[src/rtl/risc_v_mike_pkg.sv]
`default_nettype none
// ============================================================================
// Module  : risc_v_mike_pkg
// Purpose : Shared types and constants for the RISC-V "mike" UART boot loader.
//           Holds the boot-loader state encoding and the frame sync byte.
// Ports   : none (package)
// Revision: 1.0 - initial release
// ============================================================================
package risc_v_mike_pkg;

  // Boot-loader sequencing states.
  typedef enum logic [2:0] {
    ST_IDLE   = 3'd0,
    ST_LEN_LO = 3'd1,
    ST_LEN_HI = 3'd2,
    ST_LOAD   = 3'd3,
    ST_FIN    = 3'd4,
    ST_DONE   = 3'd5,
    ST_ERR    = 3'd6
  } state_e;

  // Byte that opens a load frame (from IDLE or ERR).
  localparam logic [7:0] SYNC_BYTE = 8'hA5;

endpackage : risc_v_mike_pkg
`default_nettype wire

[src/rtl/risc_v_mike_boot_loader.sv]
`default_nettype none
// ============================================================================
// Module  : risc_v_mike_boot_loader
// Purpose : Receives a program image over a byte stream and writes it into
//           instruction memory, holding the core in reset until the image is
//           complete.  Frame: A5, len_lo, len_hi (word count N), then N
//           little-endian 32-bit words.
// Ports   : clk        - clock, all state on the rising edge
//           rst        - asynchronous active-high reset
//           rx_byte    - received byte, qualified by rx_valid
//           rx_valid   - one-cycle strobe per received byte
//           imem_we    - instruction-memory write strobe, one cycle per word
//           imem_addr  - word address of the write
//           imem_wdata - write data
//           core_rst   - reset to the core, high until a load completes
//           load_done  - high after a successful load
//           load_err   - high while in the error state
// Revision: 1.0 - initial release
// ============================================================================
module risc_v_mike_boot_loader
  import risc_v_mike_pkg::*;
#(
  parameter int unsigned IMEM_ADDR_W    = 10,
  parameter int unsigned TIMEOUT_CYCLES = 50000
) (
  input  logic                   clk,
  input  logic                   rst,
  input  logic [7:0]             rx_byte,
  input  logic                   rx_valid,
  output logic                   imem_we,
  output logic [IMEM_ADDR_W-1:0] imem_addr,
  output logic [31:0]            imem_wdata,
  output logic                   core_rst,
  output logic                   load_done,
  output logic                   load_err
);

  localparam int unsigned CNT_W  = $clog2(TIMEOUT_CYCLES + 1);
  // One extra bit so a full memory (N == 2**IMEM_ADDR_W) is counted without wrap.
  localparam int unsigned WCNT_W = IMEM_ADDR_W + 1;
  // Expiry is detected on the last idle clock of the window so that the
  // transition to ERR lands exactly TIMEOUT_CYCLES clocks after the last byte.
  localparam logic [CNT_W-1:0] TO_LAST   = CNT_W'(TIMEOUT_CYCLES - 1);
  localparam logic [32:0]      MAX_WORDS = 33'd1 << IMEM_ADDR_W;

  state_e              state_q;
  logic [7:0]          len_lo_q;
  logic [15:0]         len_q;
  logic [WCNT_W-1:0]   word_idx_q;
  logic [1:0]          byte_idx_q;
  logic [23:0]         asm_q;
  logic [CNT_W-1:0]    to_cnt_q;
  logic                imem_we_q;
  logic [IMEM_ADDR_W-1:0] imem_addr_q;
  logic [31:0]         imem_wdata_q;
  logic                core_rst_q;
  logic                load_done_q;
  logic                load_err_q;

  // Combinational helpers feeding the sequencer.
  logic [15:0] len_d;
  logic [31:0] word_d;
  logic        last_word_d;
  logic        timeout_d;
  logic        too_long_d;

  always_comb begin
    len_d       = {rx_byte, len_lo_q};
    word_d      = {rx_byte, asm_q};
    last_word_d = ((33'(word_idx_q) + 33'd1) == 33'(len_q));
    // A byte arriving on the expiry clock wins over the timeout.
    timeout_d   = !rx_valid && (to_cnt_q == TO_LAST);
    too_long_d  = (33'(len_d) > MAX_WORDS);
  end

  always_ff @(posedge clk or posedge rst) begin
    if (rst) begin
      state_q      <= ST_IDLE;
      len_lo_q     <= '0;
      len_q        <= '0;
      word_idx_q   <= '0;
      byte_idx_q   <= '0;
      asm_q        <= '0;
      to_cnt_q     <= '0;
      imem_we_q    <= 1'b0;
      imem_addr_q  <= '0;
      imem_wdata_q <= '0;
      core_rst_q   <= 1'b1;
      load_done_q  <= 1'b0;
      load_err_q   <= 1'b0;
    end else begin
      imem_we_q <= 1'b0;
      case (state_q)
        ST_IDLE: begin
          to_cnt_q <= '0;
          if (rx_valid && (rx_byte == SYNC_BYTE)) begin
            state_q <= ST_LEN_LO;
          end
        end

        ST_LEN_LO: begin
          if (rx_valid) begin
            to_cnt_q <= '0;
            len_lo_q <= rx_byte;
            state_q  <= ST_LEN_HI;
          end else if (timeout_d) begin
            to_cnt_q   <= '0;
            load_err_q <= 1'b1;
            state_q    <= ST_ERR;
          end else begin
            to_cnt_q <= to_cnt_q + CNT_W'(1);
          end
        end

        ST_LEN_HI: begin
          if (rx_valid) begin
            to_cnt_q   <= '0;
            len_q      <= len_d;
            word_idx_q <= '0;
            byte_idx_q <= '0;
            if (len_d == 16'd0) begin
              state_q <= ST_FIN;
            end else if (too_long_d) begin
              load_err_q <= 1'b1;
              state_q    <= ST_ERR;
            end else begin
              state_q <= ST_LOAD;
            end
          end else if (timeout_d) begin
            to_cnt_q   <= '0;
            load_err_q <= 1'b1;
            state_q    <= ST_ERR;
          end else begin
            to_cnt_q <= to_cnt_q + CNT_W'(1);
          end
        end

        ST_LOAD: begin
          if (rx_valid) begin
            to_cnt_q <= '0;
            if (byte_idx_q == 2'd3) begin
              imem_we_q    <= 1'b1;
              imem_addr_q  <= word_idx_q[IMEM_ADDR_W-1:0];
              imem_wdata_q <= word_d;
              word_idx_q   <= word_idx_q + WCNT_W'(1);
              byte_idx_q   <= '0;
              if (last_word_d) begin
                state_q <= ST_FIN;
              end
            end else begin
              case (byte_idx_q)
                2'd0:    asm_q[7:0]   <= rx_byte;
                2'd1:    asm_q[15:8]  <= rx_byte;
                default: asm_q[23:16] <= rx_byte;
              endcase
              byte_idx_q <= byte_idx_q + 2'd1;
            end
          end else if (timeout_d) begin
            // Any partially assembled word is simply abandoned.
            to_cnt_q   <= '0;
            byte_idx_q <= '0;
            load_err_q <= 1'b1;
            state_q    <= ST_ERR;
          end else begin
            to_cnt_q <= to_cnt_q + CNT_W'(1);
          end
        end

        // Release the core one cycle after the final write strobe.
        ST_FIN: begin
          core_rst_q  <= 1'b0;
          load_done_q <= 1'b1;
          state_q     <= ST_DONE;
        end

        ST_DONE: begin
          to_cnt_q <= '0;
        end

        ST_ERR: begin
          to_cnt_q <= '0;
          if (rx_valid && (rx_byte == SYNC_BYTE)) begin
            load_err_q <= 1'b0;
            byte_idx_q <= '0;
            asm_q      <= '0;
            state_q    <= ST_LEN_LO;
          end
        end

        default: begin
          state_q <= ST_IDLE;
        end
      endcase
    end
  end

  assign imem_we    = imem_we_q;
  assign imem_addr  = imem_addr_q;
  assign imem_wdata = imem_wdata_q;
  assign core_rst   = core_rst_q;
  assign load_done  = load_done_q;
  assign load_err   = load_err_q;

endmodule : risc_v_mike_boot_loader
`default_nettype wire

[config.mk]
export PLATFORM = ihp-sg13g2
export DESIGN_NAME = risc_v_mike_boot_loader
export DESIGN_NICKNAME = d
export VERILOG_FILES = /design/src/rtl/risc_v_mike_pkg.sv /design/src/rtl/risc_v_mike_boot_loader.sv
export SDC_FILE = /design/constraint.sdc
export NUM_CORES = 1
export LEC_CHECK = 0
export BUFFER_PORTS_ARGS = -buffer_cell sg13g2_buf_2
export CORE_UTILIZATION = 60
export CTS_CLUSTER_DIAMETER = 50
export DETAILED_ROUTE_END_ITERATION = 6
export GPL_TIMING_DRIVEN = 0
export PLACE_DENSITY = 0.94
export SLEW_MARGIN = 0
export SYNTH_ARGS = -nofsm -noshare
export SYNTH_HDL_FRONTEND = slang
export SYNTH_SLANG_ARGS = --single-unit
[constraint.sdc]
create_clock -name clk -period 3.8 [get_ports clk]
set_input_delay 0.38 -clock clk [delete_from_list [all_inputs] [get_ports clk]]
set_output_delay 0.38 -clock clk [all_outputs]
set_load 0.005 [all_outputs]
==> results of run 1 <==
## cells by family after synthesis
kind of cell	Yosys count	share of synthesized area [%]
xor+xnor	18	2.42
mux	87	14.7
flops	126	57.2
buf+inv	55	4.33
simple gates	168	14.3
compound gates	79	7.12
## cell type report
class	count	area share (%)
flip-flops and latches	126	49.5
multi-input cells	352	33.4
clock buffers	49	6.87
repair buffers	96	6.39
plain buffers	34	2.81
inverters	21	0.946
clock inverters	2	0.0873
## metrics by stage
stage	hold WS (ps)	utilization, %	area, um2	total power [W]	cells
final	165	70.6	12500	0.00445	680
after global routing	106	70.6	12500	0.00462	680
after detailed placement	283	65.7	11600	0.00339	629
after global placement	271	64.0	11300	0.00331	588
after floorplan	269	-	10800	0.00309	533
after CTS	150	70.6	12500	0.00444	680
## critical path: cells and delay by family, from the launching register on
kind / cells / cell delay [ps]
buf+inv: 7 / 1040
flops: 1 / 220
mux: 1 / 240
simple gates: 3 / 470
## final timing paths
kind                                          start                         end  slack, ps  cells past startpoint
setup / recovery             state_q[0]$_DFFE_PP0P_  imem_wdata[27]$_DFFE_PP0P_       1720                     11
hold / removal                           rx_byte[2]  imem_wdata[26]$_DFFE_PP0P_        160                      2
setup reg to reg             state_q[0]$_DFFE_PP0P_  imem_wdata[27]$_DFFE_PP0P_       1720                     11
hold reg to reg            imem_addr[6]$_DFFE_PP0P_    imem_addr[6]$_DFFE_PP0P_        290                      2
max in group asynchronous                       rst     len_lo_q[1]$_DFFE_PP0P_       2700                      6
min in group asynchronous                       rst        asm_q[5]$_DFFE_PP0P_        460                      4
## cells in the mapped netlist, types with 11 or more instances
| master | instances |
|---|---|
| nand2_1 | 31 |
| a21oi_1 | 21 |
| nor3_1 | 13 |
| nor2_1 | 34 |
| nand2b_1 | 13 |
| nand3_1 | 14 |
| dfrbpq_1 | 126 |
| nand4_1 | 12 |
| inv_1 | 19 |
| buf_2 | 14 |
| xnor2_1 | 11 |
| mux2_1 | 84 |
| buf_1 | 13 |
| and2_1 | 13 |
| o21ai_1 | 44 |
## where the power goes
group | switching, W | total (W) | internal (W)
registers | 0.000188 | 0.00254 | 0.00235
logic | 0.000423 | 0.000889 | 0.000466
clock network | 0.000396 | 0.00102 | 0.000626
total | 0.00101 | 0.00445 | 0.00344
## metal layers
| metal | share of wire [%] | global-route usage [%] | vias up | wire length, um |
|---|---|---|---|---|
| Metal5 | 0.17 | 0 | - | 39 |
| Metal4 | 9.0 | 0.607 | 4 | 2050 |
| Metal3 | 37 | 13.9 | 346 | 8360 |
| Metal2 | 54 | 31.7 | 2384 | 12400 |
| Metal1 | - | - | 2251 | - |
## state kept, by name, indices dropped and copies added (netlist names)
register,cells
asm_q,24
byte_idx_q,2
core_rst,1
imem_addr,10
imem_wdata,32
imem_we,1
len_lo_q,8
len_q,16
load_done,1
load_err,1
state_q,3
to_cnt_q,16
word_idx_q,11
==> metrics.md, run 1 <==
| Metric | Value |
|---|---|
| Status | `finished with violations` |
| Violated checks | `max-fanout violations` |
| Slowest stage delay, CP | `240 ps` |
| Pwr dens | `357 nW/um2` |
| Number of max-fanout violations in the final report | `1` |
| Final Hold Fails | `0` |
| Post-Route WL | `22,900 um` |
| CP endpoint kind | `flop` |
| Sequential share of the synthesized area | `57.2%` |
| Ys Warns | `1` |
| Arrival @ worst endpoint | `2390 ps` |
| GRT overflow | `0` |
| Placement Setup Slack | `1880 ps` |
| Initial Util | `61.2%` |
| P_leak | `425 nW` |
| F_max | `481 MHz` |
| FF+latch area | `6170 um2` |
| Initial antenna violation count | `0` |
| Syn_area_per_cell | `20.3 um2` |
| Worst-path cell chain | `buf_2, buf_1, nand2_1, nor2_1, nand3_1, buf_2, inv_2, buf_1, buf_4, buf_1, mux2_2` |
| Diode count | `0` |
| CP Launch Type | `flop` |
| Clock latency at the later pin of the worst-skew pair | `440 ps` |
| # port buffers | `55` |
| Final setup TNS | `0 ps` |
| Core Box Area | `17,700 um2` |
| Post-route ant nets | `0` |
| Rel. slew slack | `78.9%` |
| Area Overhead vs Synth | `15.4%` |
| Most common cell after layout, fill and taps aside | `dfrbpq_1` |
| Most frequent cells in the layout | `dfrbpq_1 (126), mux2_1 (84), buf_2 (69)` |
| Critical Path Most Common Cell | `buf_1` |
| First-pass GRT wire length | `35,400 um` |
| Largest net degree at the start of global routing | `17` |
| Top-area cell type share of the netlist area | `57.2%` |
| Ys flop type | `dfrbpq_1` |
| Unique masters post-synth | `37` |
| Crit Path Class | `reg2reg` |
| Worst EP required | `4110 ps` |
| Routed len/inst | `33.6 um` |
| Fillers | `700` |
| Worst-path clk slew | `30 ps` |
| DIE WIDTH | `169 um` |
| Worst Path Max Fanout | `8` |
| DPL Wire Length | `15,200 um` |
| Synth Register Bits | `126` |
| Post-CTS Resized | `0` |
| Synth Instances | `533` |
| Htree depth | `5` |
| Measured slew at the worst slew-check pin | `529 ps` |
| Clock Skew | `26.6 ps` |
| Share of cells above drive strength 1 | `20.4%` |
| Post-CTS Repair Setup Buffers | `0` |
| Total GRT Usage | `11.0%` |
| Syn nets | `544` |
| CTS max path bufs | `3` |
| Top cell type by total area after synthesis | `dfrbpq_1` |
| Final nets | `691` |
| GP Congestion | `0.482` |
| Clk root buf | `buf_4` |
| Synth area leaders | `dfrbpq_1 (57%), mux2_1 (14%), o21ai_1 (3.7%)` |
| Slew Limit Fails | `0` |
| Initial DRC count | `422` |
| TritonCTS clock tree | `done` |
| Vias in the first global route | `4,763` |
| Routed vias | `4,985` |
| VDD IR-drop max | `4.59 mV` |
| Die Area | `28,600 um2` |
| Num CTS Buffers | `49` |
| Post-route minimum period | `2080 ps` |
| Setup violators final | `0` |
| Post-Syn Area | `10,800 um2` |
| Num ports | `57` |
| Worst min path class | `in2reg` |
| Drt drc | `0` |
| Worst path slowest cell | `buf_1` |
| Die H | `169 um` |
| Setup ws final | `1720 ps` |
| Period utilisation layout | `54.7%` |
| Num rows | `35` |
| Max-Cap Viols | `0` |
| CTS sink cnt | `126` |
| RSZ-0062 raised after global routing | `false` |
| N_taps | `0` |
| DRT Pass-1 Iters | `4` |
| CTS Hold Buffers Added | `0` |
| Vias/cell | `7.33` |
| Area occupied by multi-input gates | `4160 um2` |
Note: power is estimated with default switching activity, not from simulation.
==> run 2, diff against run 1 <==
CORE_UTILIZATION = 59   (was 60)
PLACE_DENSITY = 0.93   (was 0.94)
clock period = 2 ns   (was 3.8 ns; I/O delays follow)
==> metrics.md, run 2 (synthesis gave the netlist of run 1 again) <==
| Metric | Value |
|---|---|
| Status | `finished with violations (unchanged)` |
| Violated checks | `max-fanout violations (unchanged)` |
| VDD IR-drop max | `8.55 mV (was 4.59 mV)` |
| Vias/cell | `7.06 (was 7.33)` |
| Initial Util | `60.5% (was 61.2%)` |
| Post-Route WL | `21,900 um (was 22,900 um)` |
| # port buffers | `55 (unchanged)` |
| Routed vias | `4,846 (was 4,985)` |
| Die H | `170 um (was 169 um)` |
| Diode count | `0 (unchanged)` |
| Worst-path clk slew | `50 ps (was 30 ps)` |
| Most common cell after layout, fill and taps aside | `dfrbpq_1 (unchanged)` |
| Final Total Pwr | `0.00844 W (was 0.00445 W)` |
| GP Congestion | `0.473 (was 0.482)` |
| Worst EP required | `2310 ps (was 4110 ps)` |
| Worst min path class | `in2reg (unchanged)` |
| F_max | `530 MHz (was 481 MHz)` |
| Crit Path Class | `reg2reg (unchanged)` |
| Clk root buf | `buf_4 (unchanged)` |
| First-pass GRT wire length | `33,900 um (was 35,400 um)` |
| Core Box Area | `17,800 um2 (was 17,700 um2)` |
| Final nets | `697 (was 691)` |
| Measured slew at the worst slew-check pin | `439 ps (was 529 ps)` |
| Post-CTS Repair Setup Buffers | `0 (unchanged)` |
| GRT overflow | `0 (unchanged)` |
| Period utilisation layout | `94.4% (was 54.7%)` |
| DIE WIDTH | `170 um (was 169 um)` |
| Post-route ant nets | `0 (unchanged)` |
| Rel. slew slack | `82.5% (was 78.9%)` |
| Most frequent cells in the layout | `dfrbpq_1 (126), mux2_1 (84), buf_2 (72) (was dfrbpq_1 (126), mux2_1 (84), buf_2 (69))` |
| Htree depth | `5 (unchanged)` |
| Initial antenna violation count | `0 (unchanged)` |
| Placement Cell Area | `11,600 um2 (about the same)` |
| Total GRT Usage | `10.4% (was 11.0%)` |
| P_leak | `438 nW (was 425 nW)` |
| Slew Limit Fails | `0 (unchanged)` |
| Setup violators final | `0 (unchanged)` |
| Num ports | `57 (unchanged)` |
| DRT Pass-1 Iters | `5 (was 4)` |
| Num CTS Buffers | `49 (unchanged)` |
| Top Layer Used | `Metal5 (unchanged)` |
| CP Launch Type | `flop (unchanged)` |
| Routed len/inst | `32.0 um (was 33.6 um)` |
| Worst path slowest cell | `nor4_2 (was buf_1)` |
| Post-route cell area | `12,600 um2 (was 12,500 um2)` |
| Die Area | `29,000 um2 (was 28,600 um2)` |
| Wl on Metal2 | `12,000 um (was 12,400 um)` |
| Pwr dens | `671 nW/um2 (was 357 nW/um2)` |
| Worst-path cell chain | `buf_2, buf_1, nand4_1, buf_4, buf_1, nor4_2, a22oi_1, nor4_2, a21o_2, mux2_1 (was buf_2, buf_1, nand2_1, nor2_1, nand3_1, buf_2, inv_2, buf_1, buf_4, buf_1, mux2_2)` |
| DPL Wire Length | `14,700 um (was 15,200 um)` |
| CP endpoint kind | `flop (unchanged)` |
| Metal4 Wirelength | `1540 um (was 2050 um)` |
| Initial DRC count | `400 (was 422)` |
| Worst Path Max Fanout | `8 (unchanged)` |
| Max-Cap Viols | `0 (unchanged)` |
| Share of cells above drive strength 1 | `21.0% (was 20.4%)` |
| Arrival @ worst endpoint | `2200 ps (was 2390 ps)` |
| Vias in the first global route | `4,806 (was 4,763)` |
| Num rows | `35 (unchanged)` |
| Largest net degree at the start of global routing | `17 (unchanged)` |
| Non-Filler Instances | `686 (was 680)` |
| CTS sink cnt | `126 (unchanged)` |
| Placed cells | `630 (was 629)` |
| N_taps | `0 (unchanged)` |
| Slowest stage delay, CP | `270 ps (was 240 ps)` |
| TritonCTS clock tree | `done (unchanged)` |
| Final Hold Fails | `0 (unchanged)` |
| Area Overhead vs Synth | `16.3% (was 15.4%)` |
| Routed Metal3 length | `8340 um (was 8360 um)` |
| Clock Skew | `14.2 ps (was 26.6 ps)` |
| Post-route minimum period | `1890 ps (was 2080 ps)` |
| Max reg flops | `32 (unchanged)` |
| Drt drc | `0 (unchanged)` |
| Clock latency at the later pin of the worst-skew pair | `430 ps (was 440 ps)` |
| Number of max-fanout violations in the final report | `1 (unchanged)` |
| CTS max path bufs | `3 (unchanged)` |
| Fillers | `684 (was 700)` |
run 2: cell types whose count changed in the layout (fill, tap and decap cells not counted), sizes merged:
cell,before,now
buf,179,180
dlygate4sd3,0,5
run 2: metal layers:
metal	track usage, %	vias to the layer above
Metal2	28.5	2297
Metal4	0.550	12
Metal1	-	2251
Metal3	14.1	286
Metal5	0	-
run 2: where the power goes:
| group | switching (W) | internal [W] | total (W) |
|---|---|---|---|
| combinational | 0.000788 | 0.000891 | 0.00168 |
| sequential | 0.000342 | 0.00447 | 0.00481 |
| clock | 0.000758 | 0.00119 | 0.00195 |
| total | 0.00189 | 0.00655 | 0.00844 |
run 2: critical path: cells and delay by family (launching register included):
| family | cells | cell delay, ps |
|---|---|---|
| buffers and inverters | 4 | 480 |
| flip-flops | 1 | 170 |
| multiplexers | 1 | 160 |
| AND/OR/NAND/NOR | 3 | 630 |
| AO/OA/AOI/OAI | 2 | 320 |
run 2: final cells by class:
type	instances	area (um2)	area share, %
clock buffer	49	856	6.82
timing repair buffer	102	891	7.09
clock inverter	2	10.9	0.0867
buffer	34	350	2.79
inverter	21	120	0.953
multi-input combinational	352	4160	33.1
sequential	126	6170	49.1
run 2: final timing paths:
| path | start | endpoint | slack (ps) | depth (start not counted) |
|---|---|---|---|---|
| max in group asynchronous | rst | imem_wdata[22]$_DFFE_PP0P_ | 1030 | 6 |
| max | word_idx_q[0]$_DFFE_PP0P_ | state_q[2]$_DFFE_PP0P_ | 110 | 10 |
| max reg2reg | word_idx_q[0]$_DFFE_PP0P_ | state_q[2]$_DFFE_PP0P_ | 110 | 10 |
| min in group asynchronous | rst | to_cnt_q[12]$_DFFE_PP0P_ | 340 | 4 |
| min reg2reg | imem_addr[2]$_DFFE_PP0P_ | imem_addr[2]$_DFFE_PP0P_ | 280 | 2 |
| min | rx_byte[1] | imem_wdata[25]$_DFFE_PP0P_ | 40 | 2 |
run 2: metrics by stage:
step / setup TNS (ps) / setup slack [ps] / hold WS (ps) / util, %
after global routing: -27.4 / -27.4 / 12.4 / 70.4
after floorplan: 0 / 488 / 269 / -
after global placement: 0 / 85.6 / 270 / 63.3
after detailed placement: 0 / 92.8 / 276 / 65.0
after CTS: 0 / 5.53 / 2.28 / 70.2
final: 0 / 112 / 42.8 / 70.4
run 2: timing repair:
item | 4_1_cts | 5_1_grt
gates cloned | 0 | 0
gates resized for setup | 1 | 3
hold buffers | 3 | 2
endpoints found under the hold margin | 5 | 4
setup endpoints to repair | 1 | 15
